$ cat src/rtl/occ_read_arbiter_pkg.sv
// Shared definitions for the Occ read arbiter: FSM state encodings and
// the lane-index width helper used by the top level and the round-robin picker.
package occ_read_arbiter_pkg;

   localparam logic [2:0] ST_IDLE     = 3'd0;
   localparam logic [2:0] ST_ISSUE_LO = 3'd1;
   localparam logic [2:0] ST_ISSUE_HI = 3'd2;
   localparam logic [2:0] ST_WAIT     = 3'd3;
   localparam logic [2:0] ST_RESP     = 3'd4;

   // Lane index width; a single lane still needs a 1-bit index.
   function automatic int lane_w(input int n);
      return (n > 1) ? $clog2(n) : 1;
   endfunction

endpackage

$ cat src/rtl/occ_read_arbiter_rr_pick.sv
// Combinational round-robin picker: first set request bit at or after
// i_rr_ptr, wrapping modulo N. Produces a one-hot grant and its index.
module occ_read_arbiter_rr_pick
   import occ_read_arbiter_pkg::*;
#(
   parameter int N  = 4,
   parameter int LW = lane_w(N)
)(
   input  logic [N-1:0]  i_req,
   input  logic [LW-1:0] i_rr_ptr,
   output logic [N-1:0]  o_grant,
   output logic [LW-1:0] o_winner,
   output logic          o_any
);

   logic [LW:0]   w_pos;
   logic [LW-1:0] w_idx;

   always_comb begin
      o_grant  = '0;
      o_winner = '0;
      o_any    = 1'b0;
      w_pos    = '0;
      w_idx    = '0;
      // Walk from the farthest offset back to rr_ptr so the closest hit wins last.
      for (int k = N - 1; k >= 0; k--) begin
         w_pos = {1'b0, i_rr_ptr} + (LW+1)'(k);
         if (w_pos >= (LW+1)'(N))
            w_pos = w_pos - (LW+1)'(N);
         w_idx = w_pos[LW-1:0];
         if (i_req[w_idx]) begin
            o_grant        = '0;
            o_grant[w_idx] = 1'b1;
            o_winner       = w_idx;
            o_any          = 1'b1;
         end
      end
   end

endmodule

$ cat src/rtl/occ_read_arbiter.sv
// Shares one Occ memory read port among N lanes: grants a lane round-robin,
// issues its lo/hi reads back-to-back and returns both words with a valid pulse.
module occ_read_arbiter
   import occ_read_arbiter_pkg::*;
#(
   parameter int N      = 4,
   parameter int AW     = 16,
   parameter int DW     = 32,
   parameter int RD_LAT = 1
)(
   input  logic            clk,
   input  logic            rst,
   input  logic [N-1:0]    req,
   input  logic [N*AW-1:0] addr_lo,
   input  logic [N*AW-1:0] addr_hi,
   output logic [N-1:0]    ack,
   output logic [N-1:0]    rsp_valid,
   output logic [DW-1:0]   rsp_lo,
   output logic [DW-1:0]   rsp_hi,
   output logic            busy,
   output logic            mem_en,
   output logic [AW-1:0]   mem_addr,
   input  logic [DW-1:0]   mem_rdata
);

   localparam int LW = lane_w(N);
   localparam int CW = $clog2(RD_LAT + 2);
   // Counter is RD_LAT+1 in the ISSUE_LO cycle: lo data lands at 1, hi data at 0.
   localparam logic [CW-1:0] CNT_LOAD = CW'(RD_LAT + 1);

   logic [2:0]    r_state;
   logic [LW-1:0] r_rr_ptr;
   logic [LW-1:0] r_win;
   logic [N-1:0]  r_grant;
   logic [AW-1:0] r_hi_addr;
   logic [CW-1:0] r_cnt;
   logic [N-1:0]  r_ack;
   logic [N-1:0]  r_rsp_valid;
   logic [DW-1:0] r_rsp_lo;
   logic [DW-1:0] r_rsp_hi;
   logic          r_mem_en;
   logic [AW-1:0] r_mem_addr;

   logic [AW-1:0] w_lo_arr [N];
   logic [AW-1:0] w_hi_arr [N];
   logic [N-1:0]  w_grant;
   logic [LW-1:0] w_winner;
   logic          w_any;

   genvar gi;
   generate
      for (gi = 0; gi < N; gi++) begin : g_unpack
         assign w_lo_arr[gi] = addr_lo[gi*AW +: AW];
         assign w_hi_arr[gi] = addr_hi[gi*AW +: AW];
      end
   endgenerate

   occ_read_arbiter_rr_pick #(
      .N  (N),
      .LW (LW)
   ) u_pick (
      .i_req    (req),
      .i_rr_ptr (r_rr_ptr),
      .o_grant  (w_grant),
      .o_winner (w_winner),
      .o_any    (w_any)
   );

   always_ff @(posedge clk) begin
      if (rst) begin
         r_state     <= ST_IDLE;
         r_rr_ptr    <= '0;
         r_win       <= '0;
         r_grant     <= '0;
         r_hi_addr   <= '0;
         r_cnt       <= '0;
         r_ack       <= '0;
         r_rsp_valid <= '0;
         r_rsp_lo    <= '0;
         r_rsp_hi    <= '0;
         r_mem_en    <= 1'b0;
         r_mem_addr  <= '0;
      end else begin
         r_ack       <= '0;
         r_rsp_valid <= '0;
         case (r_state)
            ST_IDLE: begin
               if (w_any) begin
                  r_win      <= w_winner;
                  r_grant    <= w_grant;
                  r_hi_addr  <= w_hi_arr[w_winner];
                  r_ack      <= w_grant;
                  r_mem_en   <= 1'b1;
                  r_mem_addr <= w_lo_arr[w_winner];
                  r_cnt      <= CNT_LOAD;
                  r_state    <= ST_ISSUE_LO;
               end
            end
            ST_ISSUE_LO: begin
               r_mem_addr <= r_hi_addr;
               r_cnt      <= r_cnt - 1'b1;
               r_state    <= ST_ISSUE_HI;
            end
            ST_ISSUE_HI, ST_WAIT: begin
               r_mem_en <= 1'b0;
               r_cnt    <= r_cnt - 1'b1;
               if (r_cnt == CW'(1))
                  r_rsp_lo <= mem_rdata;
               if (r_cnt == '0) begin
                  r_rsp_hi    <= mem_rdata;
                  r_rsp_valid <= r_grant;
                  r_state     <= ST_RESP;
               end else begin
                  r_state <= ST_WAIT;
               end
            end
            ST_RESP: begin
               r_rr_ptr <= (r_win == LW'(N - 1)) ? '0 : r_win + 1'b1;
               r_state  <= ST_IDLE;
            end
            default: r_state <= ST_IDLE;
         endcase
      end
   end

   assign ack       = r_ack;
   assign rsp_valid = r_rsp_valid;
   assign rsp_lo    = r_rsp_lo;
   assign rsp_hi    = r_rsp_hi;
   assign busy      = (r_state != ST_IDLE);
   assign mem_en    = r_mem_en;
   assign mem_addr  = r_mem_addr;

endmodule
$ cat config.mk
export PLATFORM = asap7
export DESIGN_NAME = occ_read_arbiter
export DESIGN_NICKNAME = d
export VERILOG_FILES = /design/src/rtl/occ_read_arbiter_pkg.sv /design/src/rtl/occ_read_arbiter_rr_pick.sv /design/src/rtl/occ_read_arbiter.sv
export SDC_FILE = /design/constraint.sdc
export NUM_CORES = 1
export LEC_CHECK = 0
export BUFFER_PORTS_ARGS = -buffer_cell BUFx2_ASAP7_75t_R
export CAP_MARGIN = 25
export CORE_MARGIN = 1.2
export CORE_UTILIZATION = 40
export CORNER = BC
export CTS_BUF_LIST = BUFx8_ASAP7_75t_R
export DETAILED_ROUTE_END_ITERATION = 12
export GPL_TIMING_DRIVEN = 0
export PLACE_DENSITY = 0.68
export SYNTH_ARGS = -nofsm -noshare
export SYNTH_HDL_FRONTEND = slang
export SYNTH_SLANG_ARGS = --single-unit
$ cat constraint.sdc
# times in ps, capacitances in fF
create_clock -name clk -period 220 [get_ports clk]
set_input_delay 33 -clock clk [delete_from_list [all_inputs] [get_ports clk]]
set_output_delay 33 -clock clk [all_outputs]
set_load 1 [all_outputs]
### Word level (Yosys, flattened, before mapping)

Index checks and enable logic that the tools add are counted.

* word-level logic and storage cells: 114
* bits in writable memories: 0
* memory bits (read-only): 0
* input bits: 166
* latch bits: 0
* flip-flop bits (word level): 118
* memories kept: 0

* equal/unequal tests: 7
* shift operators: 0
* multiply operators: 0
* bitwise logic cells: 5
* mux-type cells: 48
* divide/modulo/power cells: 0
* reductions and logical operators: 20
* $lt $le $gt $ge: 13
* $add $sub $neg: 9

Operators by type and width (number)
* two-way mux 16 bit: 5
* binary-select mux 16 bit (select 2 bit): 2
* case mux 16 bit (2 select lines): 1
* two-way mux 2 bit: 10
* two-way mux 4 bit: 4
* two-way mux 1 bit: 13
* >= comparator 3 bit, second input constant: 4
* less-than comparator 2 x 3 -> 1 bit, second input constant: 4
* AND reduction 2 bit: 6
* subtractor 2 x 1 -> 2 bit, second input constant: 5
* case mux 3 bit (3 select lines): 1
* OR reduction 3 bit: 3
* binary-select mux 1 bit (select 2 bit): 4
* demux 1 bit (select 2 bit): 4
* >= comparator 2 x 1 -> 1 bit, second input constant: 4
* adder 2 x 2 -> 3 bit, second input constant: 2
* equality test 3 x 2 -> 1 bit, second input constant: 2
* two-way mux 3 bit: 2
* nonzero test 2 bit: 3
* logical AND 1 bit: 4
* NOT 1 bit: 4
* case mux 2 bit (2 select lines): 1
* adder 2 x 1 -> 3 bit, second input constant: 1
* equality test 3 x 1 -> 1 bit, second input constant: 1
* other kinds (12): 12

### Depth between registers and ports, before layout

Gate-level depths: netlist of run 1.

* depth in word-level cells: 15
* depth in mapped cells: 9
* gate-level depth less buffers: 6

### Hierarchy

A second synthesis of run 1 with hierarchy kept.

* cell total of the unflattened synthesis: 774
* area, all modules: 90.615 um^2

Modules (own cells, without submodules)
* occ_read_arbiter: times used 1, seq. area each 34.409 um^2, cells an instance 742, area each 87.393 um^2
* occ_read_arbiter_rr_pick: times used 1, seq. area each 0.000 um^2, cells an instance 32, area each 3.222 um^2

### Worst setup path before layout of run 1

OpenSTA, ideal clock, no wires.

* path type: reg2reg
* start point: reg r_rr_ptr[1]
* end point: reg r_mem_addr[0] (netlist: mem_addr[0])
* path slack: 8.5 ps
* arrival time: 202.6 ps
* period minus slack after synthesis: 211.5 ps
* setup time: 8.8 ps
* data required time: 211.2 ps
* path buffers: 2
* cell stages (with the launch flop): 9
* path through: DFFHQNx1 -> BUFx6f -> AND2x4 -> AO21x2 -> AOI221x1 -> BUFx6f -> OR2x2 -> OA211x2 -> OR3x2

* longest elaborated chain between the ends: 15
* elaborated cells on any way between the ends: 39

Ends and longest elaborated chain
* from (decl): line occ_read_arbiter.sv:32 `logic [LW-1:0] r_rr_ptr;`
* from (signal assigned): line occ_read_arbiter.sv:118 `r_rr_ptr <= (r_win == LW'(N - 1)) ? '0 : r_win + 1'b1;`
* adder 2 x 2 -> 3 bit: line occ_read_arbiter_rr_pick.sv:27 `w_pos = {1'b0, i_rr_ptr} + (LW+1)'(k);`
* >= comparator 3 bit or subtractor 2 x 1 -> 2 bit (tied branches): line occ_read_arbiter_rr_pick.sv:28, occ_read_arbiter_rr_pick.sv:29
* two-way mux 2 bit: line occ_read_arbiter_rr_pick.sv:28 `if (w_pos >= (LW+1)'(N))`
* binary-select mux 1 bit (select 2 bit): line occ_read_arbiter_rr_pick.sv:31 `if (i_req[w_idx]) begin`
* two-way mux 1 bit (not written as such): line occ_read_arbiter_rr_pick.sv:31
* two-way mux 2 bit (4 in series): line occ_read_arbiter_rr_pick.sv:31
* NOT 2 -> 3 bit (not written as such): line occ_read_arbiter.sv:94 `r_mem_addr <= w_lo_arr[w_winner];`
* binary-select mux 16 bit (select 2 bit): line occ_read_arbiter.sv:94
* two-way mux 16 bit (not written as such) (2 in series): line occ_read_arbiter.sv:94
* two-way mux 16 bit: line occ_read_arbiter.sv:88 `if (w_any) begin`
* case mux 16 bit (2 select lines): line occ_read_arbiter.sv:86 `case (r_state)`
* to (signal assigned): line occ_read_arbiter.sv:94
* to (signal assigned): line occ_read_arbiter.sv:100 `r_mem_addr <= r_hi_addr;`
* to (decl): line occ_read_arbiter.sv:42 `logic [AW-1:0] r_mem_addr;`

Several ways; a longest one is shown, not always the timed one. The select of a mux whose other input is x is not followed.
A chain may end at the register's enable or synchronous reset.

### Final worst setup path of run 1

* start point: reg r_rr_ptr[0]
* end point: reg r_mem_addr[10] (netlist: mem_addr[10])

The elaborated chain is that of the path after synthesis.

==> metrics.json, run 1 <==
{
  "p_total_mw": 2.57,
  "route.detailed.drc": 0,
  "register_to_register_setup_slack_ps": 7,
  "share_of_final_layout_standard_cells_stronger_than_drive_strength_1_pct": 54.2,
  "finalCritPeriodShare_pct": 96.8,
  "cts_num_sinks": 118,
  "pin_count_of_the_biggest_net_entering_global_routing": 17,
  "final.min_clock_period_ps": 213,
  "cts_tree": "built",
  "netlist.top_cell.by_area": "DFFHQNx1",
  "power_density_nw_per_um2": 22900,
  "end_kind": "flop",
  "die_h_um": 17.0,
  "firstDrtPassIters": 4,
  "final_cell_area_sq_um": 112,
  "synthArstFlopShare_pct": 0,
  "worstSetupPathType": "flop to flop",
  "grt_pass1_wl_mm": 3.50,
  "synth_area_sq_um": 85.1,
  "timing.hold.worst.start": "req[3]",
  "ant_nets": 0,
  "cts-root-to-sink-buffers": 2,
  "cp_cell_sequence": "AO21x1 > NAND2x1 > OA21x2 > BUFx2 > BUFx3 > AND4x1 > OA21x2 > OR3x1",
  "average_cell_area_after_synthesis_sq_um": 0.122,
  "finalWeightedCongestion": 0.598,
  "hold_ws_ps": 2.71,
  "post_synth_num_cell_types": 28,
  "reg2reg_depth": 8,
  "worst-endpoint-required_ps": 259,
  "synthesis.nets": 866,
  "timing.max_cap.violations": 0,
  "timing.slew.headroom_pct": 84.8,
  "cpPeakStageDelay_ps": 50,
  "finalMaxSlewViolations": 0,
  "grt_pass1_vias": 6728,
  "finalCoreUtilization_pct": 53.9,
  "worst_hold_path_type": "input port to flop",
  "netlist_top_cells_area": "DFFHQNx1 40%, OA211x2 12%, NAND2x1 7.4%, INVx1 6.4%, AND2x2 4.4%",
  "placed_area_sq_um": 107,
  "dp_slack_ps": -14.1,
  "fp.dieArea_sq_um": 289,
  "worst_skew_pair.late_latency_ps": 49,
  "m3_wirelength_um": 935,
  "routed-via-count": 7405,
  "final_critical_path_setup_slack_ps": 6.96,
  "finish.net_count": 1144,
  "outcome": "complete, no violations",
  "insertedDiodeCount": 0,
  "htreeDepth": 4,
  "grt_setup_unrepaired": "no",
  "synthCells": 700,
  "routed_wl_mm": 2.38,
  "worstReg2RegEnd": "mem_addr[10]",
  "grt_usage_pct": 9.81,
  "worst_pin_slew_ps": 48.7,
  "port-buffer-count": 253,
  "coreArea_sq_um": 208,
  "worstPathArrival_ps": 252,
  "m2Wirelength_um": 871,
  "route.detailed.vias_per_inst": 6.75,
  "worst_ir_drop_vdd_v": 0.00655,
  "ys_seq_area_share_pct": 40.4,
  "synthMostInstantiatedCell": "INVx1",
  "boundaryPins": 256,
  "std_cell_rows": 53,
  "synthTopCellsByCount": "124 x INVx1, 118 x DFFHQNx1, 85 x OA211x2",
  "netlist.area_leader.share_pct": 40.4,
  "timing.critical_path.slowest_stage_cell": "DFFHQNx2",
  "synth.ff_latch_count": 118,
  "clk_root_buffer_cell": "BUFx8",
  "area_growth_syn_to_layout_pct": 31.6,
  "detail_route.wl_per_cell_um": 2.17,
  "m4WireLength_um": 414,
  "global_route.overflow_total": 0,
  "clock_transition_at_the_registers_of_the_reported_paths_ps": 12,
  "dpl.hpwl_mm": 1.88,
  "fmaxAchievable_ghz": 4.69,
  "final_hold_viol_count": 0,
  "worst_clock_skew_ps": 3.74,
  "startpoint_type": "flop",
  "critical-path-top-cell-by-count": "OA21x2",
  "hold_path_depth": 2,
  "ys.flop_type": "DFFHQNx1",
  "static-leakage-power_nw": 74.7,
  "die_w_um": 17.0,
  "initial_utilization_pct": 41.0,
  "first_iter_violations": 156,
  "yosysWarnings": 1,
  "worst_r2r_startpoint": "r_rr_ptr[0]",
  "hold_end": "ack[3]",
  "cts-buffers-inserted": 17,
  "critical_path_peak_fanout": 10,
  "setup_violations": 0
}
flip-flops by register name, indices dropped and copies added (netlist names):
signal	flops
rsp_valid	4
rsp_hi	32
r_cnt	2
mem_en	1
r_state	3
rsp_lo	32
r_grant	4
r_rr_ptr	2
ack	4
r_hi_addr	16
mem_addr	16
r_win	2
critical path: cells and delay by family, from the launching register on:
kind | cells | cell delay [ps]
AOI/OAI and AO/OA | 3 | 58
DFF | 1 | 50
buffers and inverters | 2 | 48
and+or+nand+nor | 3 | 46
kinds of logic (layout without fill, tap and decap cells):
kind of cell | Yosys count | after routing | synth area share (%)
AND/OR/NAND/NOR | 212 | 212 | 22.5
AO/OA/AOI/OAI | 191 | 191 | 25.1
buffers and inverters | 178 | 469 | 11.7
flip-flops | 118 | 118 | 40.4
XOR/XNOR | 1 | 1 | 0.188
repair_timing:
item                       in CTS  in global routing
hold buffers                    1                  0
pin swaps                       0                  1
hold endpoints to repair        3                  0
gates resized for setup         2                  9
setup buffers                   1                  4
setup endpoints to repair      32                 26
where the power goes:
part / internal [mW] / switching [mW] / leakage (nW)
Combinational: 0.405 / 0.351 / 51.8
Clock: 0.389 / 0.373 / 3.55
Sequential: 0.995 / 0.0537 / 19.3
Total: 1.79 / 0.778 / 74.7
cell usage in the layout, fill, tap and decap left out, types with 22 or more instances in the layout:
cell	instances
BUFx2	290
DFFHQNx1	117
AND2x2	42
AO21x1	38
AO32x1	23
OR2x2	28
INVx1	125
OA211x2	85
AND4x1	22
NAND2x1	72
how the worst max path moves through the flow:
stage | from | end | slack, ps | cells past startpoint
floorplan | r_rr_ptr[1] | mem_addr[0] | 9 | 8
global placement | r_rr_ptr[1] | mem_addr[15] | -11 | 8
detailed placement | r_rr_ptr[1] | mem_addr[11] | -14 | 8
CTS | r_rr_ptr[0] | mem_addr[8] | 2 | 8
global route | r_rr_ptr[1] | r_hi_addr[12] | 0.6 | 9
finish | r_rr_ptr[0] | mem_addr[10] | 7 | 8
layout make-up:
| cell class | instances | area, sq um |
|---|---|---|
| fillers | 1179 | 95.8 |
| multi-input cells | 404 | 40.9 |
| flip-flops and latches | 118 | 34.4 |
| repair buffers | 259 | 19.0 |
| inverters | 124 | 5.42 |
| plain buffers | 54 | 4.72 |
| well taps | 106 | 3.09 |
| clock buffers | 17 | 2.97 |
| clock inverters | 15 | 1.50 |
through the flow:
step	TNS (ps)	std cells
after floorplan	0	700
after global placement	-203	1059
after detailed placement	-267	1059
after CTS	0	1093
after global routing	0	1097
final	0	1097
metal layers:
layer / GRT usage (%) / up-vias / part of all wire, %
M2: 21.7 / 3718 / 37
M6: 0 / 0 / 0.13
M5: 4.22 / 6 / 6.5
M7: 0 / - / 0
M3: 16.2 / 611 / 39
M1: - / 2926 / -
M4: 6.67 / 144 / 17
Note: power is estimated with default switching activity, not from simulation.
==> inputs of run 2 (changes only) <==
CTS_BUF_LIST = unset   (was BUFx8_ASAP7_75t_R)
==> run 2 against run 1 <==
Via count grew 6.1%. Sequential share of layout area is 2.0 points lower. Global-route usage is 0.18 points higher. Clock-buffer cell count is 5 higher. Largest power group is now the clock network.
==> metrics.json, run 2 (synthesis gave the netlist of run 1 again) <==
{
  "clk_root_buffer_cell": "BUFx4",
  "final_critical_path_setup_slack": {"value": 3.56, "unit": "ps", "change": "-3.40 ps"},
  "m4WireLength": {"value": 401, "unit": "um", "change": "-3.1%"},
  "grt_pass1_vias": {"value": 7042, "change": "+4.7%"},
  "worstReg2RegEnd": "r_hi_addr[15]",
  "final_common_cell": "BUFx2",
  "routed-via-count": {"value": 7854, "change": "+6.1%"},
  "worst_setup_path_endpoint": "r_hi_addr[15]",
  "pin_count_of_the_biggest_net_entering_global_routing": {"value": 17, "change": "unchanged"},
  "m3_wirelength": {"value": 1.05, "unit": "mm", "change": "+12%"},
  "worstPathArrival": {"value": 273, "unit": "ps", "change": "+21 ps"},
  "finalCoreUtilization": {"value": 57.7, "unit": "%", "change": "+3.8 points"},
  "dpl.hpwl": {"value": 1.88, "unit": "mm", "change": "unchanged"},
  "route.detailed.vias_per_inst": {"value": 6.64, "change": "-1.6%"},
  "fmaxAchievable": {"value": 4.62, "unit": "GHz", "change": "-1.6%"},
  "outcome": "complete, no violations",
  "setup_violations": {"value": 0, "change": "unchanged"},
  "crit_path_start": "r_rr_ptr[1]",
  "htreeDepth": {"value": 4, "change": "unchanged"},
  "fp.dieArea": {"value": 289, "unit": "sq um", "change": "unchanged"},
  "final.min_clock_period": {"value": 216, "unit": "ps", "change": "+3.40 ps"},
  "cts-root-to-sink-buffers": {"value": 2, "change": "unchanged"},
  "finalMaxSlewViolations": {"value": 0, "change": "unchanged"},
  "std_cell_rows": {"value": 53, "change": "unchanged"},
  "timing.slew.headroom": {"value": 84.6, "unit": "%", "change": "-0.21 points"},
  "finish.net_count": {"value": 1230, "change": "+7.5%"},
  "firstDrtPassIters": {"value": 4, "change": "unchanged"},
  "cts_num_sinks": {"value": 118, "change": "unchanged"},
  "fillerInstances": {"value": 1138, "change": "-3.5%"},
  "die_w": {"value": 17.0, "unit": "um", "change": "unchanged"},
  "static-leakage-power": {"value": 80.0, "unit": "nW", "change": "+7.2%"},
  "final_cell_mix": "380 x BUFx2, 124 x INVx1, 117 x DFFHQNx1",
  "area_growth_syn_to_layout_pct": 40.8,
  "grt_pass1_wl": {"value": 3.60, "unit": "mm", "change": "+2.9%"},
  "route.detailed.drc": {"value": 0, "change": "unchanged"},
  "port-buffer-count": {"value": 253, "change": "unchanged"},
  "startpoint_type": "flop",
  "final_cell_area": {"value": 120, "unit": "sq um", "change": "+7.0%"},
  "worst_ir_drop_vdd": {"value": 0.00753, "unit": "V", "change": "+15%"},
  "worst_clock_skew": {"value": 7.00, "unit": "ps", "change": "+3.27 ps"},
  "grt_usage": {"value": 9.99, "unit": "%", "change": "+0.18 points"},
  "worst_skew_pair.late_latency": {"value": 65, "unit": "ps", "change": "+17 ps"},
  "finalCritPeriodShare": {"value": 98.4, "unit": "%", "change": "+1.5 points"},
  "critical_path_peak_fanout": {"value": 10, "change": "unchanged"},
  "initial_utilization": {"value": 41.0, "unit": "%", "change": "unchanged"},
  "timing.setup.tns": {"value": 0, "unit": "ps", "change": "unchanged"},
  "boundaryPins": {"value": 256, "change": "unchanged"},
  "end_kind": "flop",
  "routed_wl": {"value": 2.48, "unit": "mm", "change": "+4.2%"},
  "first_iter_violations": {"value": 168, "change": "+7.7%"},
  "worstSetupPathType": "flop to flop",
  "power_density": {"value": 24300, "unit": "nW/um^2", "change": "+5.9%"},
  "worst_r2r_startpoint": "r_rr_ptr[1]",
  "worst-endpoint-required": {"value": 276, "unit": "ps", "change": "+17 ps"},
  "reg2reg_depth": {"value": 9, "change": "+1"},
  "dp_slack": {"value": -14.1, "unit": "ps", "change": "unchanged"},
  "share_of_final_layout_standard_cells_stronger_than_drive_strength_1": {"value": 57.9, "unit": "%", "change": "+3.8 points"},
  "register_to_register_setup_slack": {"value": 4, "unit": "ps", "change": "-3 ps"},
  "cts-buffers-inserted": {"value": 17, "change": "unchanged"},
  "coreArea": {"value": 208, "unit": "sq um", "change": "unchanged"},
  "cts_tree": "built",
  "m2Wirelength": {"value": 894, "unit": "um", "change": "+2.6%"},
  "global_route.overflow_total": {"value": 0, "change": "unchanged"},
  "insertedDiodeCount": {"value": 0, "change": "unchanged"},
  "grt_setup_unrepaired": "no",
  "worst_pin_slew": {"value": 49.4, "unit": "ps", "change": "+0.677 ps"},
  "placed_area": {"value": 107, "unit": "sq um", "change": "unchanged"},
  "ant_nets": {"value": 0, "change": "unchanged"},
  "die_h": {"value": 17.0, "unit": "um", "change": "unchanged"},
  "worst_hold_path_type": "input port to flop",
  "timing.max_cap.violations": {"value": 0, "change": "unchanged"},
  "final_hold_viol_count": {"value": 0, "change": "unchanged"},
  "detail_route.wl_per_cell": {"value": 2.10, "unit": "um", "change": "-3.4%"},
  "finalWeightedCongestion": {"value": 0.598, "change": "unchanged"},
  "clock_transition_at_the_registers_of_the_reported_paths": {"value": 12, "unit": "ps", "change": "about the same"}
}
## run 2: cell types whose count changed in the layout (fill, tap and decap cells not counted), sizes merged
cell	before	now
INV	138	133
BUF	330	421
## run 2: stage by stage
step | std cells | hold slack (ps) | power [mW]
detailed placement | 1059 | 36.7 | 1.82
global route | 1183 | 0.0667 | 2.98
finish | 1183 | 1.26 | 2.91
global placement | 1059 | 36.4 | 1.82
floorplan | 700 | 34.1 | 1.59
CTS | 1151 | 0.412 | 2.90
## run 2: layer usage
layer,part of all wire [%],up-vias,track usage [%]
M1,-,3098,-
M2,36,3982,22.1
M3,42,621,17.3
M4,16,149,6.10
M5,5.5,4,3.94
M6,0.040,0,0
M7,0,-,0
## run 2: critical path, stage by stage (launching register included)
cell and delay [ps]:
DFFHQNx1 38, BUFx6f 18, AND2x4 15, AO21x2 19
AO221x1 20, BUFx3 19, BUFx4f 21, BUFx4f 20
AO21x1 18, AO221x1 20
## run 2: final cells by class
cell class	count	area (sq um)	share of cell area, %
repair buffers	345	25.2	21.1
clock inverters	10	1.14	0.949
flip-flops and latches	118	34.4	28.7
clock buffers	22	4.99	4.16
well taps	106	3.09	2.58
plain buffers	54	4.67	3.89
multi-input cells	404	40.9	34.1
inverters	124	5.42	4.52
## run 2: worst min-delay path by stage
stage | start | to | depth (start not counted)
floorplan | req[3] | ack[3] | 1
global placement | r_grant[2] | rsp_valid[2] | 1
detailed placement | r_grant[1] | rsp_valid[1] | 1
CTS | addr_hi[27] | r_hi_addr[11] | 3
global route | addr_lo[35] | mem_addr[3] | 3
finish | addr_hi[38] | r_hi_addr[6] | 3
## run 2: timing repair
item                       4_1_cts  5_1_grt
setup buffers                    1        1
pin swaps                        0        1
hold endpoints to repair        92       16
resized for setup                1        9
hold buffers                    59       31
setup endpoints to repair       32       18
## run 2: power by group
part / internal, mW / switching, mW / total [mW]
clock: 0.678 / 0.391 / 1.07
combinational: 0.429 / 0.362 / 0.791
sequential: 0.996 / 0.0541 / 1.05
total: 2.10 / 0.807 / 2.91
==> inputs of run 3 (changes only) <==
PLACE_DENSITY = 0.67   (was 0.68)
SYNTH_HIERARCHICAL = 1   (was unset)
SYNTH_MINIMUM_KEEP_SIZE = 0   (was unset)
==> run 3 against run 2 <==
The flow now finishes with violations (setup timing). Via count down 3.5%. Setup slack worse by 8.0 ps. Sequential cell count unchanged. First-iteration DRC count up 0.60%. Final area up 0.79%. Synthesized area up 6.4%. Synthesized cell count up 11%. Clock-buffer cell count up 7. Register-to-register slack worse by 8 ps. Maximum frequency down 3.6%. Critical path depth up 1. Clock skew down 3.4 ps. Critical endpoint is now r_hi_addr[12].
==> metrics.json, run 3 <==
{
  "finalMaxSlewViolations": {"value": 0, "change": "unchanged"},
  "placed_cells_incl_taps": {"value": 1138, "change": "+7.5%"},
  "port-buffer-count": {"value": 254, "change": "+0.40%"},
  "grt_pass1_vias": {"value": 7263, "change": "+3.1%"},
  "worst_clock_skew": {"value": 3.64, "unit": "ps", "change": "-3.37 ps"},
  "route.detailed.vias_per_inst": {"value": 6.27, "change": "-5.5%"},
  "netlist.area_leader.share": {"value": 38.0, "unit": "%", "change": "-2.4 points"},
  "synth.ff_latch_count": {"value": 118, "change": "unchanged"},
  "worstSetupPathType": "flop to flop",
  "timing.critical_path.slowest_stage_cell": "DFFHQNx1",
  "ys_seq_area_share": {"value": 38.0, "unit": "%", "change": "-2.4 points"},
  "share_of_final_layout_standard_cells_stronger_than_drive_strength_1": {"value": 46.7, "unit": "%", "change": "-11 points"},
  "post_synth_num_cell_types": {"value": 31, "change": "+11%"},
  "register_to_register_setup_slack": {"value": -4, "unit": "ps", "change": "-8 ps"},
  "synth_simple_gate_area_share": {"value": 18.5, "unit": "%", "change": "-4.1 points"},
  "cts-root-to-sink-buffers": {"value": 2, "change": "unchanged"},
  "finish.net_count": {"value": 1252, "change": "+1.8%"},
  "synthArstFlopShare": {"value": 0, "unit": "%", "change": "unchanged"},
  "final_cell_mix": "323 x BUFx2, 164 x INVx1, 118 x DFFHQNx1",
  "cpPeakStageDelay": {"value": 43, "unit": "ps", "change": "+6 ps"},
  "startpoint_type": "flop",
  "worst_ir_drop_vdd": {"value": 0.00680, "unit": "V", "change": "-9.7%"},
  "clock_transition_at_the_registers_of_the_reported_paths": {"value": 10, "unit": "ps", "change": "-3 ps"},
  "synthesized_area_fraction_occupied_by_xor_and_xnor_cells": {"value": 0.177, "unit": "%", "change": "-0.011 points"},
  "critical_path.n_buffers_inverters": {"value": 4, "change": "unchanged"},
  "route.detailed.drc": {"value": 0, "change": "unchanged"},
  "timing.hold.worst.start": "req[1]",
  "final_critical_path_setup_slack": {"value": -4.44, "unit": "ps", "change": "-8.00 ps"},
  "cp_cell_sequence": "INVx2 > BUFx6f > NAND2x1 > AO21x1 > OA211x2 > INVx3 > BUFx3 > OA211x2 > AO21x1 > OAI21x1",
  "outcome": "complete, but fails checks",
  "worst_r2r_startpoint": "r_rr_ptr[1]",
  "post_synthesis_compound_gate_area_fraction": {"value": 29.5, "unit": "%", "change": "+4.4 points"},
  "grt_usage": {"value": 9.36, "unit": "%", "change": "-0.64 points"},
  "grt_pass1_wl": {"value": 3.62, "unit": "mm", "change": "+0.47%"},
  "synthMostInstantiatedCell": "INVx1",
  "static-leakage-power": {"value": 74.8, "unit": "nW", "change": "-6.5%"},
  "cts_num_sinks": {"value": 118, "change": "unchanged"},
  "reg2reg_depth": {"value": 10, "change": "+1"},
  "clk_root_buffer_cell": "BUFx4",
  "timing.setup.tns": {"value": -35.7, "unit": "ps", "change": "-35.7 ps"},
  "final_cell_area": {"value": 121, "unit": "sq um", "change": "+0.79%"},
  "dp_slack": {"value": -22.3, "unit": "ps", "change": "-8.17 ps"},
  "hold_end": "ack[2]",
  "yosysWarnings": {"value": 33, "change": "+32"},
  "critical_path_peak_fanout": {"value": 10, "change": "unchanged"},
  "power_density": {"value": 22800, "unit": "nW/um^2", "change": "-5.9%"},
  "std_cell_rows": {"value": 55, "change": "+3.8%"},
  "first_iter_violations": {"value": 169, "change": "+0.60%"},
  "finish.cell_count_without_fillers": {"value": 1208, "change": "+2.1%"},
  "final.min_clock_period": {"value": 224, "unit": "ps", "change": "+8.00 ps"},
  "fmaxAchievable": {"value": 4.46, "unit": "GHz", "change": "-3.6%"},
  "placed_area": {"value": 112, "unit": "sq um", "change": "+5.4%"},
  "ys.flop_type": "DFFHQNx1",
  "synth_comb_area_leader": "compound AO/OA/AOI/OAI gates",
  "worstPathArrival": {"value": 273, "unit": "ps", "change": "about the same"},
  "synth_area": {"value": 90.6, "unit": "sq um", "change": "+6.4%"},
  "end_kind": "flop",
  "p_total": {"value": 2.76, "unit": "mW", "change": "-5.1%"},
  "hold_path_depth": {"value": 4, "change": "+1"},
  "synthesis.nets": {"value": 940, "change": "+8.5%"},
  "fp.dieArea": {"value": 305, "unit": "sq um", "change": "+5.5%"},
  "synthCells": {"value": 774, "change": "+11%"},
  "final_hold_viol_count": {"value": 0, "change": "unchanged"},
  "cts-buffers-inserted": {"value": 17, "change": "unchanged"},
  "die_w": {"value": 17.5, "unit": "um", "change": "+2.7%"},
  "worst-endpoint-required": {"value": 269, "unit": "ps", "change": "-7 ps"},
  "dpl.hpwl": {"value": 1.89, "unit": "mm", "change": "+0.55%"},
  "htreeDepth": {"value": 4, "change": "unchanged"},
  "worst_pin_slew": {"value": 50.6, "unit": "ps", "change": "+1.21 ps"},
  "worst_skew_pair.late_latency": {"value": 61, "unit": "ps", "change": "-4 ps"},
  "timing.slew.headroom": {"value": 84.2, "unit": "%", "change": "-0.38 points"},
  "pin_count_of_the_biggest_net_entering_global_routing": {"value": 17, "change": "unchanged"},
  "initial_utilization": {"value": 40.8, "unit": "%", "change": "-0.16 points"},
  "synthTopCellsByCount": "166 x INVx1, 118 x DFFHQNx1, 109 x NAND2x1",
  "cts_tree": "built",
  "boundaryPins": {"value": 256, "change": "unchanged"},
  "setup_violations": {"value": 23, "change": "+23"},
  "insertedDiodeCount": {"value": 0, "change": "unchanged"},
  "area_growth_syn_to_layout_pct": 33.4,
  "cp_delay_by_family_top": "compound AO/OA/AOI/OAI gates",
  "coreArea": {"value": 222, "unit": "sq um", "change": "+6.9%"},
  "ant_nets": {"value": 0, "change": "unchanged"},
  "routed_wl": {"value": 2.35, "unit": "mm", "change": "-5.2%"},
  "finalWeightedCongestion": {"value": 0.542, "change": "-9.4%"},
  "worstReg2RegEnd": "r_hi_addr[12]",
  "detail_route.wl_per_cell": {"value": 1.95, "unit": "um", "change": "-7.1%"},
  "firstDrtPassIters": {"value": 4, "change": "unchanged"},
  "average_cell_area_after_synthesis": {"value": 0.117, "unit": "sq um", "change": "-3.7%"},
  "yosys.area_share.adder": {"value": 0, "unit": "%", "change": "unchanged"},
  "hold_ws": {"value": 5.00, "unit": "ps", "change": "+3.74 ps"},
  "finalCoreUtilization": {"value": 54.4, "unit": "%", "change": "-3.3 points"},
  "timing.max_cap.violations": {"value": 0, "change": "unchanged"},
  "grt_setup_unrepaired": "yes",
  "global_route.overflow_total": {"value": 0, "change": "unchanged"},
  "routed-via-count": {"value": 7580, "change": "-3.5%"},
  "die_h": {"value": 17.5, "unit": "um", "change": "+2.7%"},
  "failed_checks": "setup timing",
  "worst_hold_path_type": "input port to flop",
  "final_common_cell": "BUFx2",
  "netlist_top_cells_area": "DFFHQNx1 38%, OA211x2 14%, NAND2x1 11%, INVx1 8.0%, AO21x1 7.2%",
  "netlist.top_cell.by_area": "DFFHQNx1",
  "finalCritPeriodShare": {"value": 102, "unit": "%", "change": "+3.6 points"}
}
## run 3: logic make-up (layout without fill, tap and decap cells)
family / count (synthesis) / count (layout)
AOI/OAI and AO/OA: 243 / 243
and+or+nand+nor: 186 / 186
DFF: 118 / 118
xor gates and xnor gates: 1 / 1
buffers and inverters: 226 / 550
## run 3: worst max-delay path by stage
stage | from | endpoint | cells past startpoint
after floorplan | r_rr_ptr[0] | mem_addr[0] | 11
after global placement | r_rr_ptr[1] | r_hi_addr[13] | 10
after detailed placement | r_rr_ptr[1] | r_hi_addr[13] | 10
after CTS | r_rr_ptr[1] | mem_addr[4] | 10
after global routing | r_rr_ptr[1] | r_hi_addr[13] | 10
final | r_rr_ptr[1] | r_hi_addr[12] | 10
## run 3: layout make-up
| type | count | area, sq um |
|---|---|---|
| plain buffers | 57 | 5.86 |
| clock buffers | 29 | 4.58 |
| clock inverters | 2 | 0.146 |
| fillers | 1238 | 101 |
| inverters | 169 | 7.49 |
| multi-input cells | 430 | 43.6 |
| flip-flops and latches | 118 | 34.4 |
| well taps | 110 | 3.21 |
| repair buffers | 293 | 21.5 |
## run 3: per-layer routing
layer / share of wire (%) / GRT usage [%] / wire length [um]
M6: 0 / 0 / 0
M4: 14 / 5.35 / 329
M3: 43 / 17.2 / 1020
M7: 0 / 0 / 0
M2: 37 / 20.3 / 875
M5: 5.4 / 3.27 / 128
## run 3: report_power, final
group          leakage, nW  internal, mW  switching, mW
combinational         51.4         0.428          0.397
clock                 4.19         0.547          0.320
sequential            19.2         0.998         0.0699
total                 74.8          1.97          0.787
## run 3: timing repair
| action | CTS | global route |
|---|---|---|
| setup endpoints to repair | 32 | 32 |
| hold buffers | 33 | 0 |
| setup buffers | 4 | 0 |
| gates cloned | 2 | 0 |
| hold endpoints to repair | 67 | 0 |
| pin swaps | 2 | 3 |
| resized for setup | 22 | 2 |
## run 3: worst register-to-register path: stages (launching register included)
cell and delay [ps]:
DFFHQNx1 43, INVx2 14, BUFx6f 17, NAND2x1 9
AO21x1 14, OA211x2 25, INVx3 11, BUFx3 19
OA211x2 29, AO21x1 20, OAI21x1 11
